## config.mk

```make
export PLATFORM = ihp-sg13g2
export DESIGN_NAME = regfile_write_arbiter
export DESIGN_NICKNAME = d
export VERILOG_FILES = /design/src/rtl/regfile_write_arbiter.sv
export SDC_FILE = /design/constraint.sdc
export NUM_CORES = 1
export LEC_CHECK = 0
export BUFFER_PORTS_ARGS = -buffer_cell sg13g2_buf_4
export CORE_MARGIN = 25
export CORE_UTILIZATION = 51
export CTS_CLUSTER_SIZE = 6
export DETAILED_ROUTE_END_ITERATION = 16
export PLACE_DENSITY = 0.86
export SYNTH_ARGS = -nofsm -noshare
export SYNTH_HDL_FRONTEND = slang
export SYNTH_SLANG_ARGS = --single-unit
```

## constraint.sdc

```tcl
create_clock -name clk -period 2.9 [get_ports clk]
set_input_delay 0.58 -clock clk [delete_from_list [all_inputs] [get_ports clk]]
set_output_delay 0.58 -clock clk [all_outputs]
set_load 0.03 [all_outputs]
```

## src/rtl/regfile_write_arbiter.sv

```systemverilog
// regfile_write_arbiter
//   Shares the single synchronous write port of a 2**A_WIDTH x D_WIDTH register file
//   between N_REQ write sources using masked round-robin arbitration, one grant per
//   clock. All outputs are registered and drive the register file pins directly.
//
// Optional feature: define REGFILE_ARB_LOCK_EN to add the lock port. A requester that
//   is currently granted, still requesting and holding lock wins again unconditionally
//   (back-to-back writes); the round-robin pointer does not move while it does.
//
// Ports
//   clk        posedge clock
//   clr        synchronous reset, active-high; drops any pending grant
//   req        per-requester write request
//   req_addr   packed target addresses, slice i = [i*A_WIDTH +: A_WIDTH]
//   req_data   packed write data, slice i = [i*D_WIDTH +: D_WIDTH]
//   lock       per-requester lock (REGFILE_ARB_LOCK_EN only)
//   gnt        one-hot grant, high for the cycle in which requester i's write issues
//   write      register file write enable
//   writeaddr  register file write address
//   data_in    register file write data
//   busy       registered: an eligible request was seen last cycle
module regfile_write_arbiter #(
  parameter int unsigned N_REQ   = 4,
  parameter int unsigned D_WIDTH = 8,
  parameter int unsigned A_WIDTH = 4
) (
  input  logic                       clk,
  input  logic                       clr,
  input  logic [N_REQ-1:0]           req,
  input  logic [N_REQ*A_WIDTH-1:0]   req_addr,
  input  logic [N_REQ*D_WIDTH-1:0]   req_data,
`ifdef REGFILE_ARB_LOCK_EN
  input  logic [N_REQ-1:0]           lock,
`endif
  output logic [N_REQ-1:0]           gnt,
  output logic                       write,
  output logic [A_WIDTH-1:0]         writeaddr,
  output logic [D_WIDTH-1:0]         data_in,
  output logic                       busy
);

  localparam int unsigned PtrW = (N_REQ > 1) ? $clog2(N_REQ) : 1;

  logic [PtrW-1:0]    ptr_q, ptr_d;
  logic [N_REQ-1:0]   gnt_q, gnt_d;
  logic               write_q;
  logic [A_WIDTH-1:0] waddr_q, waddr_d;
  logic [D_WIDTH-1:0] wdata_q, wdata_d;
  logic               busy_q;

  logic [N_REQ-1:0]   elig;
  logic [N_REQ-1:0]   lock_hold;
  logic               lock_hit;
  logic               win_found;
  logic [PtrW-1:0]    win_idx;
  logic [PtrW-1:0]    lock_idx;
  logic [PtrW:0]      scan_sum;
  logic [PtrW-1:0]    scan_idx;
  logic [PtrW:0]      ptr_inc;

  // The granted requester is masked so a held req is never granted twice in a row.
  assign elig = req & ~gnt_q;

`ifdef REGFILE_ARB_LOCK_EN
  assign lock_hold = gnt_q & req & lock;
`else
  assign lock_hold = '0;
`endif
  assign lock_hit = |lock_hold;

  always_comb begin
    win_found = 1'b0;
    win_idx   = '0;
    lock_idx  = '0;
    scan_sum  = '0;
    scan_idx  = '0;
    ptr_inc   = '0;
    gnt_d     = '0;
    waddr_d   = waddr_q;
    wdata_d   = wdata_q;
    ptr_d     = ptr_q;

    // gnt_q is one-hot, so at most one lock holder exists.
    for (int i = 0; i < N_REQ; i++) begin
      if (lock_hold[i]) lock_idx = PtrW'(i);
    end

    if (lock_hit) begin
      win_found = 1'b1;
      win_idx   = lock_idx;
    end else begin
      // Scan ptr, ptr+1, ... wrapping modulo N_REQ; first eligible wins.
      for (int k = 0; k < N_REQ; k++) begin
        scan_sum = {1'b0, ptr_q} + (PtrW+1)'(k);
        if (scan_sum >= (PtrW+1)'(N_REQ)) scan_sum = scan_sum - (PtrW+1)'(N_REQ);
        scan_idx = scan_sum[PtrW-1:0];
        if (!win_found && elig[scan_idx]) begin
          win_found = 1'b1;
          win_idx   = scan_idx;
        end
      end
    end

    if (win_found) begin
      gnt_d[win_idx] = 1'b1;
      for (int i = 0; i < N_REQ; i++) begin
        if (gnt_d[i]) begin
          waddr_d = req_addr[i*A_WIDTH +: A_WIDTH];
          wdata_d = req_data[i*D_WIDTH +: D_WIDTH];
        end
      end
      if (!lock_hit) begin
        ptr_inc = {1'b0, win_idx} + 1'b1;
        if (ptr_inc == (PtrW+1)'(N_REQ)) ptr_inc = '0;
        ptr_d = ptr_inc[PtrW-1:0];
      end
    end
  end

  always_ff @(posedge clk) begin
    if (clr) begin
      ptr_q   <= '0;
      gnt_q   <= '0;
      write_q <= 1'b0;
      waddr_q <= '0;
      wdata_q <= '0;
      busy_q  <= 1'b0;
    end else begin
      ptr_q   <= ptr_d;
      gnt_q   <= gnt_d;
      write_q <= win_found;
      waddr_q <= waddr_d;
      wdata_q <= wdata_d;
      busy_q  <= win_found;
    end
  end

  assign gnt       = gnt_q;
  assign write     = write_q;
  assign writeaddr = waddr_q;
  assign data_in   = wdata_q;
  assign busy      = busy_q;

endmodule

```

==> results of run 1 <==
per-layer routing:
layer	up-vias	track usage (%)	routed length [um]
Metal1	717	-	-
Metal2	632	19.43	3810
Metal3	58	9.778	2734
Metal4	0	0.1010	267
Metal5	-	0	0
sequential cells by signal (all words and copies together), names as in the netlist:
signal	cells
data_in	8
gnt	4
writeaddr	4
ptr_q	2
busy	1
Yosys cell counts:
library cell / instances / area (sq um)
buf_8: 2 / 47.17
inv_2: 1 / 7.258
a22oi_1: 7 / 75.94
nand3b_1: 5 / 63.50
and2_1: 5 / 45.36
a21o_1: 7 / 88.91
inv_1: 13 / 70.76
tiehi: 1 / 7.258
or4_1: 1 / 14.52
nor2b_2: 3 / 38.10
dfrbpq_1: 19 / 930.8
nor3_1: 6 / 54.43
buf_1: 3 / 21.77
a221oi_1: 14 / 203.2
nand2_1: 9 / 65.32
nor4_2: 2 / 43.55
a21oi_1: 4 / 36.29
buf_4: 1 / 14.52
nor2b_1: 3 / 27.22
nand2b_2: 1 / 14.52
buf_2: 3 / 27.22
mux2_1: 6 / 108.9
o21ai_1: 8 / 72.58
nor2_1: 20 / 145.2
buf_16: 1 / 45.36
nand2b_1: 4 / 36.29
and3_1: 2 / 25.40
final timing paths:
path              depth (start not counted)                     from  slack, ns                   endpoint
setup reg to reg                          7    ptr_q[1]$_SDFFE_PP0P_       1.42    data_in[3]$_SDFFE_PP0P_
hold reg to reg                           2  data_in[0]$_SDFFE_PP0P_       0.32    data_in[0]$_SDFFE_PP0P_
setup / recovery                          8                   req[1]       1.18  writeaddr[2]$_SDFFE_PP0P_
hold / removal                            2  data_in[0]$_SDFFE_PP0P_       0.32    data_in[0]$_SDFFE_PP0P_
cell type report:
class / count / share of cell area (%)
timing repair buffer: 81 / 31.88
sequential: 19 / 26.90
multi-input combinational: 107 / 33.51
clock inverter: 1 / 0.1573
clock buffer: 5 / 1.311
inverter: 14 / 2.255
tie: 19 / 3.985
critical path, stage by stage:
cell	delay, ns
buf_4	0.07
nor2b_2	0.16
a21oi_1	0.11
or4_1	0.27
buf_1	0.20
mux2_1	0.18
nand2_1	0.06
a221oi_1	0.16
cell families after synthesis:
family	share of synthesized area [%]
AOI/OAI and AO/OA	20.46
muxes	4.670
DFF	39.93
and+or+nand+nor	24.59
other	0.3113
buffers and inverters	10.04
per-stage QoR:
| stage | cells | area, sq um | hold slack (ns) |
|---|---|---|---|
| after detailed placement | 240 | 3409 | 0.3046 |
| after CTS | 246 | 3460 | 0.3216 |
| final | 246 | 3460 | 0.3217 |
| after floorplan | 169 | 2462 | 0.3598 |
| after global routing | 246 | 3460 | 0.3361 |
| after global placement | 240 | 3409 | 0.2960 |
layout by cell type, fill, tap and decap left out, types with 6 or more instances in the layout:
cell type	synthesis	routed
a21o_1	7	7
a221oi_1	14	14
a22oi_1	7	7
buf_1	3	10
buf_4	1	71
dfrbpq_1	19	19
inv_1	13	14
mux2_1	6	6
nand2_1	9	9
nor2_1	20	20
nor3_1	6	6
o21ai_1	8	8
tiehi	1	19
power by group:
part | internal, uW | total [uW] | switching, uW
Combinational | 162 | 339 | 177
Clock | 35.4 | 96.9 | 61.4
Sequential | 423 | 448 | 24.9
==> results_dict.tcl, run 1 <==
set metrics [dict create \
    outcome "finished, final reports clean" \
    clkLatencyLatePin_ns 0.20 \
    cts_buffer_depth 2 \
    crit_required_ns 2.96 \
    cts_made_buffers 5 \
    layout-drive-gt1-share_pct 33.74 \
    setup_slack_ns 1.179 \
    row_count 17 \
    period_share_pct 59.34 \
    syn-cell-area_sq_um 2332 \
    cts_tree "built" \
    ioPinCount 72 \
    ff_latch_area_sq_um 930.8 \
    cts_resized 0 \
    cts_setup_buffers 0 \
    grt_pass1_vias 1476 \
    num_antenna_cells 0 \
    dp_hpwl_mm 5.828 \
    slew_viol_final 0 \
    static-leakage-power_uw 0.08158 \
    fmaxAchievable_mhz 581.1 \
    yosysSeqAreaShare_pct 39.93 \
    syn_area_per_cell_sq_um 15.44 \
    via_per_inst 5.720 \
    min_period_ns 1.721 \
    dieArea_sq_um 13830 \
    relSlewSlack_pct 84.05 \
    grt_overflow 0 \
    finalHoldViolations 0 \
    synth-warning-count 1 \
    holdBufCountCts 0 \
    antenna_left 0 \
    place_ws_ns 0.9765 \
    arrival_ns 1.78 \
    grt_max_degree 9 \
    flow.area_growth_from_synthesis_pct 48.40 \
    power_density_nw_per_um2 255.4 \
    drtIter0Drc 101 \
    utilization_pct 80.70 \
    grt_pass1_wl_mm 10.46 \
    cp-end-kind "flop" \
    core_area_sq_um 4287 \
    setup-tns-final_ns 0 \
    vias 1407 \
    die_h_um 117.6 \
    maxCapViolations 0 \
    grt_usage_pct 7.033 \
    synth.distinct_cells 27 \
    nFillCells 172 \
    dr.pass1.iters 4 \
    clkSinkCount 19 \
    clk_pin_slew_worst_paths_ns 0.06 \
    antenna_found_initial 0 \
    crit_type "input pin to flop" \
    start_kind "input pin" \
    drt-wirelength-per-cell_um 27.70 \
    total_power_uw 883.5 \
    finalClockSkew_ns 0.007028 \
    tapCellCount 0 \
    wirelength_mm 6.813 \
    port_buffers 71 \
    synth-seq-cells 19 \
    rsz0062_at_grt "no" \
    hp-class "flop to flop" \
    finalSetupViolCount 0 \
    multi_input_area_sq_um 1159 \
    htree_num_levels 2 \
    drc_errors 0 \
    peakVddDrop_uv 2320 \
    finalNetCount 301 \
    synthCells 151 \
    start_util_pct 54.38 \
    drv_fanout 0 \
    die_w_um 117.6 \
    tightest_slew_ns 0.4000 \
    cts-root-buf "buf_2" \
    gp_congestion 0.5309 \
    crit_fanout 8 \
]
(Power assumes the default switching activity.)
==> run 2, diff against run 1 <==
CORE_UTILIZATION = 48   (was 51)
PLACE_DENSITY = 0.82   (was 0.86)
clock period = 1.6 ns   (was 2.9 ns; I/O delays follow)
==> run 2 against run 1 <==
Effect of this change:
- via count rose by 1.3%
- critical path depth down 1
- clock skew increased by 0.0038 ns
- register-to-register slack got worse by 1.2 ns
- clock power rose by 85%
- combinational power grew 83%
- utilization decreased by 6.5 points
- die area increased by 3.6%
- design area grew 0.84%
- worst hold slack better by 0.0023 ns
- critical path type is now flop to flop
- critical endpoint unchanged
==> results_dict.tcl, run 2 (synthesized netlist as in run 1, its figures left out) <==
set metrics [dict create \
    dieArea_sq_um 14330 \
    maxCapViolations 0 \
    start_kind "flop" \
    hp-class "flop to flop" \
    drt-wirelength-per-cell_um 27.57 \
    slew_viol_final 0 \
    tightest_slew_ns 0.2727 \
    finalSetupViolCount 0 \
    largest_reg_flops 8 \
    cts-root-buf "buf_2" \
    dr.pass1.iters 4 \
    grt_overflow 0 \
    startpoint "ptr_q[0]$_SDFFE_PP0P_" \
    ioPinCount 72 \
    drtIter0Drc 115 \
    cts_tree "built" \
    clk_pin_slew_worst_paths_ns 0.07 \
    clkLatencyLatePin_ns 0.21 \
    r2r_slack_ns 0.22 \
    row_count 18 \
    core_area_sq_um 4703 \
    worstRegToRegCells 7 \
    via_per_inst 5.723 \
    reg2reg_from "ptr_q[0]$_SDFFE_PP0P_" \
    grt_pass1_wl_mm 10.63 \
    wirelength_mm 6.864 \
    start_util_pct 49.58 \
    outcome "finished, final reports clean" \
    min_to "data_in[1]$_SDFFE_PP0P_" \
    crit_fanout 7 \
    final_cell_mix "buf_4, nor2_1, dfrbpq_1, tiehi" \
    layout-drive-gt1-share_pct 33.73 \
    die_w_um 119.7 \
    clkSinkCount 19 \
    power_density_nw_per_um2 462.8 \
    min_period_ns 1.379 \
    min_path_cells 2 \
    hp-start "data_in[1]$_SDFFE_PP0P_" \
    layout.cells.most_common "buf_4" \
    flow.area_growth_from_synthesis_pct 49.65 \
    rsz0062_at_grt "no" \
    peakVddDrop_uv 3740 \
    fmaxAchievable_mhz 725.3 \
    finalClockSkew_ns 0.01083 \
    critPathTopFamily "simple AND/OR/NAND/NOR gates" \
    num_antenna_cells 0 \
    drc_errors 0 \
    cts_resized 0 \
    setup_slack_ns 0.2214 \
    die_h_um 119.7 \
    drv_fanout 0 \
    period_share_pct 86.17 \
    holdBufCountCts 0 \
    grt_usage_pct 6.975 \
    gp_congestion 0.5424 \
    tapCellCount 0 \
    finalNetCount 304 \
    antenna_left 0 \
    cts_buffer_depth 2 \
    slowest_delay_ns 0.30 \
    fin_hold_ws_ns 0.3239 \
    cp-end-kind "flop" \
    setup-tns-final_ns 0 \
    finalHoldViolations 0 \
    crit_type "flop to flop" \
    crit_slowest_cell "or4_1" \
    timing.rr.end "writeaddr[2]$_SDFFE_PP0P_" \
    crit_required_ns 1.67 \
    arrival_ns 1.45 \
    grt_max_degree 9 \
    cts_setup_buffers 0 \
    static-leakage-power_uw 0.1003 \
    htree_num_levels 2 \
    vias 1425 \
    relSlewSlack_pct 89.12 \
    cts_made_buffers 5 \
    antenna_found_initial 0 \
    port_buffers 71 \
    worst-path-buf-inv 1 \
    path_cells "nor2_1, and2_1, or4_1, buf_4, mux2_1, nand2_1, a221oi_1" \
    grt_pass1_vias 1520 \
    place_ws_ns 0.08151 \
    dp_hpwl_mm 5.886 \
]
==> run 2: cell count changes in the layout (fill, tap and decap cells not counted) <==
cell	delta
buf_1	+2
buf_4	+1
==> run 2: how the worst max path moves through the flow <==
stage,cells past startpoint,endpoint
6_report,7,writeaddr[2]$_SDFFE_PP0P_
5_1_grt,7,writeaddr[1]$_SDFFE_PP0P_
4_1_cts,7,writeaddr[1]$_SDFFE_PP0P_
3_5_place_dp,8,writeaddr[2]$_SDFFE_PP0P_
2_1_floorplan,8,data_in[0]$_SDFFE_PP0P_
3_3_place_gp,8,writeaddr[0]$_SDFFE_PP0P_
==> run 2: cell type report <==
| type | count | area [sq um] |
|---|---|---|
| Clock inverter | 1 | 5.443 |
| Tie cell | 19 | 137.9 |
| Inverter | 14 | 78.02 |
| Sequential cell | 19 | 930.8 |
| Fill cell | 235 | 1214 |
| Multi-Input combinational cell | 107 | 1159 |
| Timing Repair Buffer | 84 | 1132 |
| Clock buffer | 5 | 45.36 |
==> run 2: metal layers <==
metal | part of all wire (%) | wire, um | up-vias | global-route usage, %
Metal1 | - | - | 730 | -
Metal2 | 58 | 3951 | 637 | 19.74
Metal3 | 39 | 2660 | 58 | 9.422
Metal5 | 0 | 0 | - | 0
Metal4 | 3.7 | 252 | 0 | 0
==> run 2: report_power, final <==
part           total [uW]  internal (uW)  switching, uW
Sequential            813            766           47.4
Clock                 179           64.3            115
Combinational         622            302            320
==> run 2: metrics by stage <==
stage	util, %	total power, uW	instances	area (sq um)
finish	74.19	1615	249	3489
global route	74.19	1709	249	3489
detailed placement	73.11	1449	243	3438
global placement	73.11	1428	243	3438
floorplan	-	1233	169	2462
CTS	74.19	1625	249	3489
==> run 2: worst register-to-register path, stage by stage (launching register included) <==
cell and delay (ns):
dfrbpq_1 0.28, nor2_1 0.09, and2_1 0.11, or4_1 0.30
buf_4 0.13, mux2_1 0.13, nand2_1 0.05, a221oi_1 0.15
==> run 3, diff against run 2 <==
CORE_UTILIZATION = 49   (was 48)
CTS_BUF_LIST = sg13g2_buf_2   (was default)
PLACE_DENSITY = 0.83   (was 0.82)
==> run 3 against run 2 <==
Effect of this change:
- combinational power about the same
- critical path depth up 1
- non-clock buffer count unchanged
- wire length down 2.5%
- sequential power about the same
- design area down 0.10%
- utilization up 5.4 points
- count of clock-buffer cells in the layout unchanged
- setup slack worse by 0.026 ns
- global-route usage down 0.40 points
- critical endpoint is now data_in[7]$_SDFFE_PP0P_
- largest cell class unchanged
- largest power group unchanged
- highest routed layer is now Metal5
==> results_dict.tcl, run 3 (synthesized netlist as in run 1, its figures left out) <==
set metrics [dict create \
    cp-end-kind "flop" \
    placed_area_sq_um 3435 \
    drv_fanout 0 \
    finalHoldViolations 0 \
    relSlewSlack_pct 90.09 \
    arrival_ns 1.48 \
    setup-tns-final_ns 0 \
    finalNetCount 304 \
    port_buffers 71 \
    cts-root-buf "buf_2" \
    start_kind "flop" \
    ioPinCount 72 \
    p_switching_uw 473.1 \
    start_util_pct 53.23 \
    grt_pass1_wl_mm 10.14 \
    drtIter0Drc 97 \
    clkLatencyLatePin_ns 0.19 \
    htree_num_levels 2 \
    hp-class "flop to flop" \
    total_power_uw 1604 \
    combPwrFrac_pct 38.9 \
    cts_made_buffers 5 \
    grt_overflow 0 \
    crit_type "flop to flop" \
    slew_viol_final 0 \
    flow.area_growth_from_synthesis_pct 49.49 \
    layout.cells.most_common "buf_4" \
    fmaxAchievable_mhz 712.0 \
    grt_max_degree 9 \
    dieArea_sq_um 14160 \
    outcome "finished, final reports clean" \
    hp-start "data_in[2]$_SDFFE_PP0P_" \
    peakVddDrop_uv 3793 \
    finalClockSkew_ns 0.01035 \
    cts_buffer_depth 2 \
    cts_setup_buffers 0 \
    final_cell_mix "buf_4, nor2_1, dfrbpq_1, tiehi" \
    drc_errors 0 \
    maxCapViolations 0 \
    final_cell_area_sq_um 3485 \
    critPathTopFamily "simple AND/OR/NAND/NOR gates" \
    layout-drive-gt1-share_pct 34.14 \
    period_share_pct 87.78 \
    holdBufCountCts 0 \
    cts_resized 0 \
    grt_pass1_vias 1465 \
    antenna_left 0 \
    p_seq_share_pct 50.6 \
    p_clk_share_pct 10.6 \
    reg2reg_from "ptr_q[1]$_SDFFE_PP0P_" \
    finalSetupViolCount 0 \
    rsz0062_at_grt "no" \
    die_h_um 119.0 \
    drt-wirelength-per-cell_um 26.87 \
    die_w_um 119.0 \
    cts_tree "built" \
    core_area_sq_um 4380 \
    tightest_slew_ns 0.2484 \
    clkSinkCount 19 \
    startpoint "ptr_q[1]$_SDFFE_PP0P_" \
    path_cells "nand3b_1, a21oi_1, or4_1, buf_2, buf_1, nor2b_1, o21ai_1, a21o_1" \
    static-leakage-power_uw 0.08442 \
    row_count 17 \
    dp_hpwl_mm 5.832 \
    largest_reg_flops 8 \
    via_per_inst 5.530 \
    crit_fanout 8 \
    p_int_uw 1130 \
    clk_pin_slew_worst_paths_ns 0.07 \
    worst-path-buf-inv 2 \
    dr.pass1.iters 4 \
    tapCellCount 0 \
    antenna_found_initial 0 \
    grt_usage_pct 6.578 \
    power_density_nw_per_um2 460.1 \
    crit_slowest_cell "dfrbpq_1" \
    gp_congestion 0.5398 \
    utilization_pct 79.58 \
    wirelength_mm 6.691 \
    swShare_pct 29.51 \
    crit_required_ns 1.67 \
    vias 1377 \
    num_antenna_cells 0 \
    slowest_delay_ns 0.27 \
    min_period_ns 1.404 \
]
-- run 3: cell count changes in the layout (fill, tap and decap cells not counted) --
cell,previous run,this run
buf_1,12,11
buf_2,5,7
buf_4,72,71
-- run 3: worst paths after layout --
path	cells past startpoint	to	slack [ns]
setup / recovery	8	data_in[7]$_SDFFE_PP0P_	0.20
hold / removal	2	data_in[2]$_SDFFE_PP0P_	0.32
setup reg to reg	8	data_in[7]$_SDFFE_PP0P_	0.20
hold reg to reg	2	data_in[2]$_SDFFE_PP0P_	0.32
-- run 3: final cells by class --
cell class	instances	area, sq um
clock buffers	5	45.36
clock inverters	1	5.443
fillers	189	894.5
inverters	14	78.02
multi-input cells	107	1159
flip-flops and latches	19	930.8
tie cells	19	137.9
repair buffers	84	1129
-- run 3: tightest hold or removal path: cells and delay by family, from the launching register on --
kind / cells / cell delay (ns)
buffers and inverters: 1 / 0.03
flip-flops: 1 / 0.20
AO/OA/AOI/OAI: 1 / 0.06
-- run 3: metrics by stage --
step | instances | hold slack, ns | setup slack (ns)
2_1_floorplan | 169 | 0.3598 | 0.2832
3_3_place_gp | 243 | 0.2949 | 0.1229
3_5_place_dp | 243 | 0.3034 | 0.06682
4_1_cts | 249 | 0.3203 | 0.2139
5_1_grt | 249 | 0.3370 | 0.07799
6_report | 249 | 0.3181 | 0.1955
-- run 3: power by group through the flow --
stage	Sequential [uW]	Clock [uW]	Combinational (uW)
CTS	812	170	625
finish	811	169	623
detailed placement	823	0	623
floorplan	889	0	344
global route	819	192	678
global placement	818	0	606
-- run 3: metal layers --
layer | wire, um | GRT usage (%) | share of wire (%)
Metal5 | 5 | 0 | 0.075
Metal4 | 299 | 0.1329 | 4.5
Metal3 | 2643 | 9.477 | 40
Metal2 | 3742 | 17.71 | 56
